## src/rtl/ssd_scan_decoder.sv

```systemverilog
// Monitors a multiplexed active-low seven-segment bus. Each digit slot is debounced,
// decoded back to hex, and tracked toward frame completion.
module ssd_scan_decoder #(
  parameter int unsigned NDIG   = 8,
  parameter int unsigned STABLE = 4
) (
  input  logic              Clk,
  input  logic              reset,
  input  logic [6:0]        seg_n,
  input  logic [NDIG-1:0]   dig_sel,
  output logic [4*NDIG-1:0] value,
  output logic [NDIG-1:0]   valid,
  output logic [NDIG-1:0]   bad,
  output logic              frame_done,
  output logic [7:0]        frame_count
);

  localparam int unsigned RUN_W    = $clog2(STABLE + 1);
  localparam int unsigned SAMPLE_W = NDIG + 7;
  localparam logic [6:0]  BLANK    = 7'h7F;

  logic [SAMPLE_W-1:0] prev_q, prev_d;
  logic [RUN_W-1:0]    run_q, run_d;
  logic [NDIG-1:0]     seen_q, seen_d;
  logic [4*NDIG-1:0]   value_q, value_d;
  logic [NDIG-1:0]     valid_q, valid_d;
  logic [NDIG-1:0]     bad_q, bad_d;
  logic                frame_done_q, frame_done_d;
  logic [7:0]          frame_count_q, frame_count_d;

  logic [SAMPLE_W-1:0] sample_c;
  logic                onehot_c;
  logic                commit_c;
  logic [4:0]          dec_c;
  logic [NDIG-1:0]     seen_nx_c;

  // Returns {hit, nibble} for a legal glyph; hit=0 otherwise.
  function automatic logic [4:0] decode(input logic [6:0] s);
    logic [4:0] r;
    case (s)
      7'h40: r = {1'b1, 4'h0};
      7'h79: r = {1'b1, 4'h1};
      7'h24: r = {1'b1, 4'h2};
      7'h30: r = {1'b1, 4'h3};
      7'h19: r = {1'b1, 4'h4};
      7'h12: r = {1'b1, 4'h5};
      7'h02: r = {1'b1, 4'h6};
      7'h78: r = {1'b1, 4'h7};
      7'h00: r = {1'b1, 4'h8};
      7'h18: r = {1'b1, 4'h9};
      7'h08: r = {1'b1, 4'hA};
      7'h03: r = {1'b1, 4'hB};
      7'h46: r = {1'b1, 4'hC};
      7'h21: r = {1'b1, 4'hD};
      7'h06: r = {1'b1, 4'hE};
      7'h0E: r = {1'b1, 4'hF};
      default: r = 5'h00;
    endcase
    return r;
  endfunction

  always_comb begin
    sample_c      = {dig_sel, seg_n};
    onehot_c      = (dig_sel != '0) && ((dig_sel & (dig_sel - NDIG'(1))) == '0);
    dec_c         = decode(seg_n);
    prev_d        = sample_c;
    run_d         = '0;
    value_d       = value_q;
    valid_d       = valid_q;
    bad_d         = bad_q;
    seen_d        = seen_q;
    frame_done_d  = 1'b0;
    frame_count_d = frame_count_q;
    seen_nx_c     = seen_q | dig_sel;

    // Debounce: count identical one-hot samples, saturating at STABLE.
    if (onehot_c) begin
      if (sample_c == prev_q) begin
        run_d = (run_q == RUN_W'(STABLE)) ? run_q : run_q + RUN_W'(1);
      end else begin
        run_d = RUN_W'(1);
      end
    end
    commit_c = (run_d == RUN_W'(STABLE)) && (run_q != RUN_W'(STABLE));

    if (commit_c) begin
      for (int unsigned i = 0; i < NDIG; i++) begin
        if (dig_sel[i]) begin
          if (dec_c[4]) begin
            value_d[4*i +: 4] = dec_c[3:0];
            valid_d[i]        = 1'b1;
            bad_d[i]          = 1'b0;
          end else if (seg_n == BLANK) begin
            value_d[4*i +: 4] = 4'h0;
            valid_d[i]        = 1'b0;
            bad_d[i]          = 1'b0;
          end else begin
            valid_d[i]        = 1'b0;
            bad_d[i]          = 1'b1;
          end
        end
      end
      // A frame completes on the commit that fills the last unseen slot.
      if (&seen_nx_c) begin
        seen_d        = '0;
        frame_done_d  = 1'b1;
        frame_count_d = frame_count_q + 8'(1);
      end else begin
        seen_d        = seen_nx_c;
      end
    end
  end

  always_ff @(posedge Clk) begin
    if (reset) begin
      prev_q        <= '0;
      run_q         <= '0;
      seen_q        <= '0;
      value_q       <= '0;
      valid_q       <= '0;
      bad_q         <= '0;
      frame_done_q  <= 1'b0;
      frame_count_q <= '0;
    end else begin
      prev_q        <= prev_d;
      run_q         <= run_d;
      seen_q        <= seen_d;
      value_q       <= value_d;
      valid_q       <= valid_d;
      bad_q         <= bad_d;
      frame_done_q  <= frame_done_d;
      frame_count_q <= frame_count_d;
    end
  end

  assign value       = value_q;
  assign valid       = valid_q;
  assign bad         = bad_q;
  assign frame_done  = frame_done_q;
  assign frame_count = frame_count_q;

endmodule

```

## config.mk

```make
export PLATFORM = asap7
export DESIGN_NAME = ssd_scan_decoder
export DESIGN_NICKNAME = d
export VERILOG_FILES = /design/src/rtl/ssd_scan_decoder.sv
export SDC_FILE = /design/constraint.sdc
export NUM_CORES = 1
export LEC_CHECK = 0
export BUFFER_PORTS_ARGS = -buffer_cell BUFx2_ASAP7_75t_R
export CAP_MARGIN = 20
export CORE_ASPECT_RATIO = 0.5
export CORE_MARGIN = 0.75
export CORE_UTILIZATION = 50
export CORNER = TC
export DETAILED_ROUTE_END_ITERATION = 7
export PLACE_DENSITY = 0.76
export SYNTH_ARGS = -nofsm -noshare
export SYNTH_HDL_FRONTEND = slang
export SYNTH_SLANG_ARGS = --single-unit
export TNS_END_PERCENT = 30
```

## constraint.sdc

```tcl
# times in ps, capacitances in fF
create_clock -name Clk -period 760 [get_ports Clk]
set_clock_uncertainty 5 [all_clocks]
set_input_delay 152 -clock Clk [delete_from_list [all_inputs] [get_ports Clk]]
set_output_delay 152 -clock Clk [all_outputs]
set_load 5 [all_outputs]
```

Word level (Yosys, flattened, before mapping)
Index checks and enable logic that the tools add are counted.
- flip-flop bits (word level): 83
- input bits: 17
- output and inout bits: 57
- word-level logic and storage cells: 91
- $add $sub $neg: 3
- equal/unequal tests: 20
- mux-type cells: 11
- bitwise logic cells: 3
- reductions and logical operators: 25
- operator list (kind ; number):
    5-bit case mux with 16 select lines ; 1
    7-bit equality test, second input constant ; 5
    3-bit AND reduction ; 8
    7-bit by 5-bit equality test with 1-bit output, second input constant ; 3
    7-bit by 6-bit equality test with 1-bit output, second input constant ; 3
    2-bit AND reduction ; 8
    15-bit equality test ; 1
    7-bit by 2-bit equality test with 1-bit output, second input constant ; 2
    7-bit by 4-bit equality test with 1-bit output, second input constant ; 2
    3-bit 2-to-1 mux ; 3
    9-bit AND reduction ; 1
    8-bit by 1-bit adder with 8-bit output, second input constant ; 1
    8-bit AND ; 1
    8-bit zero test ; 1
    4-bit 2-to-1 mux ; 2
    8-bit 2-to-1 mux ; 1
    8-bit OR ; 1
    8-bit AND reduction ; 1
    8-bit nonzero test ; 1
    8-bit by 1-bit subtractor with 8-bit output, second input constant ; 1
    7-bit by 3-bit equality test with 1-bit output, second input constant ; 1
    7-bit zero test ; 1
    3-bit equality test, second input constant ; 2
    1-bit 2-to-1 mux ; 4
    6 further kinds ; 7

Longest topological paths before layout
Gate-level depths: netlist (run 1).
- depth in word-level cells: 9
- mapped depth: 9
- mapped depth without buffers: 6

Worst setup path before layout (run 1)
Ideal clock, no wire load.
- path type: input to register
- start point: in dig_sel[0]
- end point: reg value_q[15] (netlist: value[15])
- setup time: 17.7 ps
- arrival time: 424.7 ps
- required time: 737.3 ps
- path slack: 312.6 ps
- stages: 8
- buffers on the path: 2
- path through: BUFx3 OR4x1 OR5x1 AND4x1 AOI211x1 BUFx3 AND3x1 AO21x2
- word-level cells in the longest chain between the ends: 8
- elaborated cells between the ends (all ways): 11
- classes of those cells: add/sub: 1; eq/ne: 2; mux: 2; bitwise: 1; reduce/logical: 5
- RTL lines (what ; line ; text):
    start: declaration ; 10 ; input logic [NDIG-1:0] dig_sel,
    8-bit by 1-bit subtractor with 8-bit output ; 64 ; onehot_c = (dig_sel != '0) && ((dig_sel & (dig_sel - NDIG'(1))) == '0);
    8-bit AND ; 64 ;
    8-bit zero test ; 64 ;
    1-bit logical AND ; 64 ;
    3-bit 2-to-1 mux * ; 77 ; if (onehot_c) begin
    3-bit equality test * ; 84 ; commit_c = (run_d == RUN_W'(STABLE)) && (run_q != RUN_W'(STABLE));
    1-bit logical AND * ; 84 ;
    3-bit AND reduction (no line) * ; -- ;
    end signal: assignment ; 128 ; value_q <= value_d;
    end: declaration ; 25 ; logic [4*NDIG-1:0] value_q, value_d;
Every way passes the cells marked *; elsewhere a longest branch is shown, timed or not.
A chain may end at the register's enable or synchronous reset.

Worst setup path in the final report (run 1)
- start point: in dig_sel[3]
- end point: reg bad_q[0] (netlist: bad[0])
- word-level cells in the longest chain between the ends: 8
- elaborated cells between the ends (all ways): 11
- classes of those cells: add/sub: 1; eq/ne: 2; mux: 2; bitwise: 1; reduce/logical: 5
- RTL lines (what ; line ; text):
    8-bit by 1-bit subtractor with 8-bit output ; 64 ;
    8-bit AND ; 64 ;
    8-bit zero test ; 64 ;
    1-bit logical AND ; 64 ;
    3-bit 2-to-1 mux * ; 77 ;
    3-bit equality test * ; 84 ;
    1-bit logical AND * ; 84 ;
    2-bit AND reduction (no line) * ; -- ;
    end signal: assignment ; 121 ; bad_q <= '0;
    end signal: assignment ; 130 ; bad_q <= bad_d;
    end: declaration ; 27 ; logic [NDIG-1:0] bad_q, bad_d;
Marks and branches as above.

==> flow_metrics.tcl, run 1 <==
set metrics [dict create \
    pwr-share-clk_pct 39.0 \
    grt_max_degree 57 \
    fp.dieArea_um2 179 \
    die_h_um 9.84 \
    via_count 4859 \
    cts_setup_buffers 0 \
    drcViolationCount 0 \
    final_area_um2 75.7 \
    clkSinkCount 83 \
    clock_path_buffers 2 \
    m2_length_um 569 \
    first_pass_iters 4 \
    synth_comb_area_leader "compound AO/OA/AOI/OAI gates" \
    critPathLaunchType "primary input" \
    synth_top_cell_area_share_pct 34.8 \
    grt_overflow 0 \
    max_freq_ghz 1.97 \
    critPathCaptureType "flop" \
    placed_area_um2 73.5 \
    grt_first_pass_wirelength_mm 2.08 \
    cts_root_buf "BUFx4" \
    avgSynthCellArea_um2 0.130 \
    yosysSeqAreaShare_pct 34.8 \
    synth-adder-area-share_pct 0.189 \
    row_count 30 \
    synth_compound_area_share_pct 26.3 \
    core-area_um2 135 \
    cp_cell_sequence "BUFx2 > OR4x1 > NAND3x1 > AND4x1 > AOI211x1 > NAND2x1 > AO21x1" \
    switching_share_pct 24.3 \
    wl_per_cell_um 2.01 \
    synth_area_leaders "DFFHQNx1, AOI21x1, AOI211x1, INVx1, AO211x2" \
    synth.distinct_cells 34 \
    synth_top_cell_by_area "DFFHQNx1" \
    clk_latency_ps 65 \
    crit_path_max_fanout 19 \
    clk_pin_slew_ps 24 \
    port-buffer-count 73 \
    grt_use_total_pct 9.00 \
    yosys.area_share.simple_pct 24.2 \
    area_growth_pct 8.83 \
    hold_class "reg2reg" \
    switchingPower_mw 0.0610 \
    ys.flop_type "DFFHQNx1" \
    grt_pass1_vias 4309 \
    gp_congestion 0.590 \
    drive_above_1_share_pct 32.5 \
    min_period_over_period_pct 66.9 \
    max_stage_delay_ps 128 \
    syn_nets 553 \
    async_reset_ff_share_pct 0 \
    fin_crit_ps 508 \
    power_leakage_nw 69.6 \
    numCtsBuffers 9 \
    io_pins 74 \
    wl_m4_um 124 \
    cp.arrival_ps 555 \
    nNetsFinal 601 \
    hold_viol_final 0 \
    cts_tree "built" \
    postCtsHoldBufs 0 \
    dr.first_iter.drc_count 104 \
    netlist_area_um2 69.5 \
    postSynthCellCount 536 \
    status "completed" \
    drv_slew 0 \
    diodes 0 \
    powerDensity_mw_per_mm2 3320 \
    num-fill-cells 711 \
    ys_ff_latch 83 \
    ant_nets 0 \
    finalHoldWorstSlack_ps 47.8 \
    cp_slowest_cell "AOI211x1" \
    drv_cap 0 \
    p_comb_share_pct 9.4 \
    p_int_mw 0.190 \
    setup_viol 0 \
    hpwl_um 960 \
    worst_pin_slew_ps 232 \
    die_w_um 18.2 \
    power_mw 0.251 \
    htree_levels 3 \
    routed_wirelength_mm 1.30 \
    rsz0062_at_grt "no" \
    crit_type "in2reg" \
    viasPerCell 7.50 \
    setup_tns_ps 0 \
    ys.warnings.count 1 \
    cts_resized 0 \
    p_seq_share_pct 51.6 \
    initial_utilization_pct 51.6 \
    synth-xor-area-share_pct 4.32 \
    max-vdd-ir-drop_mv 1.17 \
    maxSlewHeadroom_pct 27.4 \
    critPathRequiredTime_ps 806 \
    dr_wl_m3_um 572 \
]
[power by group through the flow]
stage	Combinational (mW)	Sequential [mW]	Clock (mW)
after floorplan	0.0219	0.135	0
after global placement	0.0233	0.135	0
after detailed placement	0.0234	0.135	0
after CTS	0.0235	0.130	0.0991
after global routing	0.0247	0.130	0.103
final	0.0236	0.130	0.0981
[synth_stat cells (18+ instances only)]
master	n
AO21x1	21
BUFx2	23
OR3x1	23
OR2x2	18
OA21x2	21
NOR2x1	37
DFFHQNx1	83
INVx1	79
AOI211x1	20
AND2x2	18
AOI21x1	35
AND5x1	20
[kinds of logic after synthesis]
kind of cell,count (synthesis)
flip-flops,83
buffers and inverters,121
adder cells (fa/ha/maj),1
AND/OR/NAND/NOR,174
XOR/XNOR,18
AO/OA/AOI/OAI,139
[layout make-up]
class	count	area [um^2]	area share, %
Tap cell	60	1.75	2.31
Clock inverter	1	0.117	0.154
Inverter	79	3.46	4.57
Sequential cell	83	24.2	32.0
Timing Repair Buffer	79	5.85	7.73
Multi-Input combinational cell	332	38.2	50.5
Clock buffer	14	2.06	2.72
[critical path: cells and delay by family]
kind                   cells  cell delay, ps
AOI/OAI and AO/OA          2             155
and+or+nand+nor            4             213
buffers and inverters      1              29
[cells in the final DEF (no fill, tap or decap), types with 6 or more instances in the layout]
master    Yosys  routed
AND2x2       18      18
AND3x1       12      12
AND4x1        6       6
AND5x1       20      20
AO211x2      14      14
AO21x1       21      21
AO21x2        7       7
AOI211x1     20      20
AOI21x1      35      35
BUFx2        23      75
BUFx3        13       6
BUFx4         0       9
DFFHQNx1     83      83
INVx1        79      79
NAND2x1       8       8
NOR2x1       37      37
OA211x2       6       6
OA21x2       21      21
OAI21x1       8       8
OR2x2        18      18
OR3x1        23      23
OR4x1        17      17
OR5x1        10      10
XNOR2x1       8       8
XNOR2x2       8       8
[path summary, 6_finish.rpt]
| path | depth (start not counted) | endpoint | startpoint | slack, ps |
|---|---|---|---|---|
| setup / recovery | 7 | bad[0]$_SDFFE_PP0P_ | dig_sel[3] | 252 |
| setup reg to reg | 6 | bad[5]$_SDFFE_PP0P_ | run_q[1]$_SDFF_PP0_ | 377 |
| hold / removal | 1 | seen_q[3]$_SDFFE_PP0P_ | seen_q[3]$_SDFFE_PP0P_ | 48 |
| hold reg to reg | 1 | seen_q[3]$_SDFFE_PP0P_ | seen_q[3]$_SDFFE_PP0P_ | 48 |
[through the flow]
step | utilization [%] | worst slack, ps | instances
floorplan | - | 313 | 536
global placement | 54.5 | 191 | 633
detailed placement | 54.5 | 186 | 633
CTS | 56.2 | 259 | 648
global route | 56.2 | 241 | 648
finish | 56.2 | 252 | 648
[state kept, by name, summed over array words and instances, names as in the netlist]
register and flops:
bad 8, frame_count 8, seen_q 8, prev_q 15
value 32, valid 8, run_q 3, frame_done 1
[layer usage]
layer | global-route usage [%] | share of wire (%)
M7 | 0 | 0
M6 | 0 | 0
M5 | 2.13 | 2.8
M4 | 2.57 | 9.5
M3 | 15.9 | 44
M2 | 23.4 | 44
Note: power is estimated with default switching activity, not from simulation.
==> run 2: changes to the inputs <==
- PLACE_DENSITY: 0.76 -> 0.79
- clock period: 760 -> 410 ps (I/O delays scaled with it)
==> flow_metrics.tcl, run 2 (synthesis results as in run 1) <==
set metrics [dict create \
    first_pass_iters 4 \
    hold_viol_final 0 \
    numCtsBuffers 9 \
    r2r_setup_slack_ps 76 \
    wl_m4_um 122 \
    dr.first_iter.drc_count 127 \
    die_w_um 18.2 \
    min_to "prev_q[5]$_SDFF_PP0_" \
    final_cell_mix "DFFHQNx1, INVx1, BUFx2, NOR2x1, AOI21x1" \
    setup_viol 0 \
    power_leakage_nw 75.0 \
    cts_root_buf "BUFx4" \
    max-vdd-ir-drop_mv 3.18 \
    largest_reg_flops 32 \
    die_h_um 9.84 \
    num-fill-cells 727 \
    crit_path_max_fanout 13 \
    cp.arrival_ps 381 \
    grt_first_pass_wirelength_mm 2.13 \
    critPathLaunchType "flop" \
    cts_setup_buffers 0 \
    wl_per_cell_um 1.95 \
    cts_tree "built" \
    via_count 5011 \
    drive_above_1_share_pct 35.2 \
    maxSlewHeadroom_pct 67.4 \
    routed_wirelength_mm 1.31 \
    gp_congestion 0.568 \
    dp_cells 657 \
    max_freq_ghz 2.99 \
    hold_class "in2reg" \
    min_period_over_period_pct 81.5 \
    rsz0062_at_grt "no" \
    setup_tns_ps 0 \
    max_stage_delay_ps 66 \
    area_growth_pct 12.9 \
    grt_use_total_pct 9.14 \
    drcViolationCount 0 \
    path_delay_family "simple AND/OR/NAND/NOR gates" \
    fin_util_pct 58.3 \
    worst_pin_slew_ps 104 \
    status "completed" \
    ant_nets 0 \
    postCtsHoldBufs 0 \
    cp_slowest_cell "DFFHQNx1" \
    grt_pass1_vias 4529 \
    clock_path_buffers 2 \
    critPathRequiredTime_ps 457 \
    io_pins 74 \
    powerDensity_mw_per_mm2 6260 \
    diodes 0 \
    port-buffer-count 73 \
    initial_utilization_pct 51.6 \
    ff_latch_area_um2 24.2 \
    timing.rr.end "bad[6]$_SDFFE_PP0P_" \
    drv_slew 0 \
    reg2reg_depth 7 \
    cp_cell_sequence "NOR2x1 > NAND2x1 > OR5x1 > AOI211x1 > BUFx6f > AND5x1 > AO21x1" \
    hold_depth 2 \
    worstHoldStart "seg_n[5]" \
    crit_type "reg2reg" \
    path_buf_inv 1 \
    clk_pin_slew_ps 25 \
    dr_wl_m3_um 597 \
    nNetsFinal 625 \
    htree_levels 3 \
    clkSinkCount 83 \
    row_count 30 \
    grt_overflow 0 \
    viasPerCell 7.45 \
    core-area_um2 135 \
    layout.cells.non_filler 673 \
    r2r-start "run_q[1]$_SDFF_PP0_" \
    multi_input_area_um2 38.2 \
    fp.dieArea_um2 179 \
    clk_latency_ps 65 \
    grt_max_degree 46 \
    drv_cap 0 \
    critPathCaptureType "flop" \
    fin_crit_ps 334 \
    cts_resized 0 \
    layout_commonest_cell "DFFHQNx1" \
    m2_length_um 559 \
    hpwl_um 990 \
]
-- run 2: changes by cell type in the layout (fill, tap and decap cells not counted), sizes merged --
cell,change
INV,-1
BUF,+26
-- run 2: per-stage QoR --
| stage | cell area (um^2) | worst slack [ps] | total power, mW | hold WS [ps] |
|---|---|---|---|---|
| 3_5_place_dp | 76.0 | 8.71 | 0.298 | 47.9 |
| 6_report | 78.5 | 75.8 | 0.491 | 36.5 |
| 5_1_grt | 78.5 | 63.4 | 0.502 | 33.8 |
| 4_1_cts | 78.5 | 77.9 | 0.492 | 35.8 |
| 3_3_place_gp | 76.0 | 12.5 | 0.298 | 47.6 |
| 2_1_floorplan | 69.5 | 32.6 | 0.291 | 45.3 |
-- run 2: worst reg2reg max path, stage delays in order (launching register included) --
cell      delay, ps
DFFHQNx1         66
NOR2x1           27
NAND2x1          41
OR5x1            57
AOI211x1         32
BUFx6f           32
AND5x1           43
AO21x1           19
-- run 2: where the power goes --
| group | total (mW) | switching, mW | internal [mW] |
|---|---|---|---|
| clock network | 0.203 | 0.0834 | 0.119 |
| logic | 0.0479 | 0.0298 | 0.0181 |
| registers | 0.241 | 0.00123 | 0.239 |
| total | 0.491 | 0.114 | 0.377 |
-- run 2: layout make-up --
| class | instances | share of cell area [%] |
|---|---|---|
| clock buffer | 16 | 3.19 |
| timing repair buffer | 103 | 10.6 |
| tap | 60 | 2.23 |
| sequential | 83 | 30.8 |
| inverter | 79 | 4.40 |
| multi-input combinational | 332 | 48.7 |
-- run 2: worst max-delay path by stage --
stage | depth (start not counted) | slack [ps] | end | startpoint
6_report | 7 | 76 | bad[6]$_SDFFE_PP0P_ | run_q[1]$_SDFF_PP0_
3_3_place_gp | 9 | 13 | value[0]$_SDFFE_PP0P_ | seg_n[2]
3_5_place_dp | 8 | 9 | valid[5]$_SDFFE_PP0P_ | seg_n[6]
2_1_floorplan | 8 | 33 | value[15]$_SDFFE_PP0P_ | dig_sel[0]
4_1_cts | 7 | 78 | bad[5]$_SDFFE_PP0P_ | run_q[1]$_SDFF_PP0_
5_1_grt | 7 | 63 | bad[5]$_SDFFE_PP0P_ | run_q[0]$_SDFF_PP0_
-- run 2: metal layers --
metal,global-route usage (%),vias up
M3,16.7,305
M5,1.94,2
M6,0,0
M4,3.01,52
M7,0,-
M2,22.9,2664
M1,-,1988
==> run 3: changes to the inputs <==
- PLACE_DENSITY: 0.79 -> 0.76
- clock period: 410 -> 320 ps (I/O delays scaled with it)
==> flow_metrics.tcl, run 3 (synthesis results as in run 1) <==
set metrics [dict create \
    ant_nets 0 \
    initial_utilization_pct 51.6 \
    grt_overflow 0 \
    via_count 5219 \
    critPathRequiredTime_ps 378 \
    hpwl_mm 1.07 \
    m2_length_um 598 \
    min_period_over_period_pct 98.9 \
    hold_class "in2reg" \
    fin_crit_ps 317 \
    first_pass_iters 3 \
    clk_latency_ps 66 \
    cts_tree "built" \
    fp.dieArea_um2 179 \
    critPathCaptureType "flop" \
    drive_above_1_share_pct 41.5 \
    io_pins 74 \
    wl_m4_um 115 \
    power_mw 0.586 \
    row_count 30 \
    dr_wl_m3_um 615 \
    core-area_um2 135 \
    die_h_um 9.84 \
    p_int_mw 0.430 \
    diodes 0 \
    setup_tns_ps 0 \
    fin_util_pct 62.4 \
    crit_type "reg2reg" \
    layout_commonest_cell "DFFHQNx1" \
    power_leakage_nw 85.4 \
    drv_slew 0 \
    dp_cells 710 \
    largest_reg_flops 32 \
    wl_per_cell_um 1.89 \
    gp_congestion 0.574 \
    drv_cap 0 \
    routed_wirelength_mm 1.37 \
    status "completed" \
    clkSinkCount 83 \
    p_seq_share_pct 52.6 \
    grt_max_degree 37 \
    clk_pin_slew_ps 26 \
    drcViolationCount 0 \
    cp.arrival_ps 375 \
    grt_use_total_pct 9.56 \
    num-fill-cells 702 \
    clock_path_buffers 2 \
    area_growth_pct 20.9 \
    critPathLaunchType "flop" \
    maxSlewHeadroom_pct 71.2 \
    grt_first_pass_wirelength_mm 2.22 \
    crit_path_max_fanout 9 \
    max_freq_ghz 3.16 \
    rsz0062_at_grt "yes" \
    switching_share_pct 26.6 \
    numCtsBuffers 9 \
    worst_pin_slew_ps 92.1 \
    cts_root_buf "BUFx4" \
    htree_levels 3 \
    grt_pass1_vias 4745 \
    die_w_um 18.2 \
    viasPerCell 7.18 \
    setup_viol 0 \
    final_cell_mix "DFFHQNx1, INVx1, BUFx2, BUFx3, NOR2x1" \
    p_comb_share_pct 12.4 \
    layout.cells.non_filler 727 \
    port-buffer-count 73 \
    powerDensity_mw_per_mm2 6970 \
    max-vdd-ir-drop_mv 3.25 \
    placed_area_um2 81.7 \
    final_area_um2 84.0 \
    nNetsFinal 679 \
    hold_viol_final 0 \
    dr.first_iter.drc_count 107 \
    pwr-share-clk_pct 35.0 \
    switchingPower_mw 0.156 \
]
[run 3: cell count changes in the layout (fill, tap and decap cells not counted)]
cell,change
CKINVDCx5p33,+1
AND5x2,+1
BUFx6f,+16
BUFx4f,-1
NOR2x2,+1
NAND2x1,-1
AO21x1,-4
BUFx24,-2
AND5x1,-1
NAND2x2,+1
INVx5,+2
NOR2x1,-1
BUFx3,+38
AO21x2,+4
[run 3: power by group through the flow]
| stage | registers [mW] | clock network, mW | logic (mW) |
|---|---|---|---|
| 6_report | 0.308 | 0.205 | 0.0724 |
| 5_1_grt | 0.308 | 0.216 | 0.0756 |
| 4_1_cts | 0.308 | 0.206 | 0.0721 |
| 3_5_place_dp | 0.321 | 0 | 0.0720 |
| 3_3_place_gp | 0.321 | 0 | 0.0715 |
| 2_1_floorplan | 0.321 | 0 | 0.0557 |
[run 3: area by class of cell]
| class | count | area [um^2] | area share (%) |
|---|---|---|---|
| clock inverter | 3 | 0.525 | 0.625 |
| clock buffer | 13 | 1.52 | 1.80 |
| timing repair buffer | 157 | 14.0 | 16.7 |
| multi-input combinational | 332 | 38.6 | 45.9 |
| tap | 60 | 1.75 | 2.08 |
| sequential | 83 | 24.2 | 28.8 |
| inverter | 79 | 3.46 | 4.11 |
[run 3: through the flow]
step / setup WS (ps) / hold slack, ps
3_3_place_gp: -39.8 / 46.8
3_5_place_dp: -44.0 / 47.0
6_report: 3.47 / 18.8
4_1_cts: 0.271 / 16.7
2_1_floorplan: -28.1 / 45.3
5_1_grt: -4.59 / 13.7
[run 3: layer usage]
metal | share of wire [%] | GRT usage, %
M2 | 44 | 24.2
M6 | 0 | 0
M5 | 3.0 | 2.64
M4 | 8.4 | 2.84
M3 | 45 | 17.1
M7 | 0 | 0
[run 3: worst max-delay path, stage by stage, from the launching register on]
cell and delay, ps:
DFFHQNx1 55, XNOR2x2 39, OR4x1 38, OR4x1 51
BUFx6f 29, AO211x2 35, AO21x2 35, AO21x2 25
[run 3: final timing paths]
kind                          startpoint                      to  slack, ps  cells after the start
setup / recovery    prev_q[2]$_SDFF_PP0_  value[15]$_SDFFE_PP0P_          3                      7
hold / removal                  seg_n[6]    prev_q[6]$_SDFF_PP0_         19                      2
hold reg to reg   seen_q[4]$_SDFFE_PP0P_  seen_q[4]$_SDFFE_PP0P_         47                      1
setup reg to reg    prev_q[2]$_SDFF_PP0_  value[15]$_SDFFE_PP0P_          3                      7
[run 3: what timing repair did]
item,in CTS,in global routing
pin swaps,0,8
resized for setup,1,4
endpoints found under the setup margin,3,30
hold buffers,0,0
setup buffers,0,1
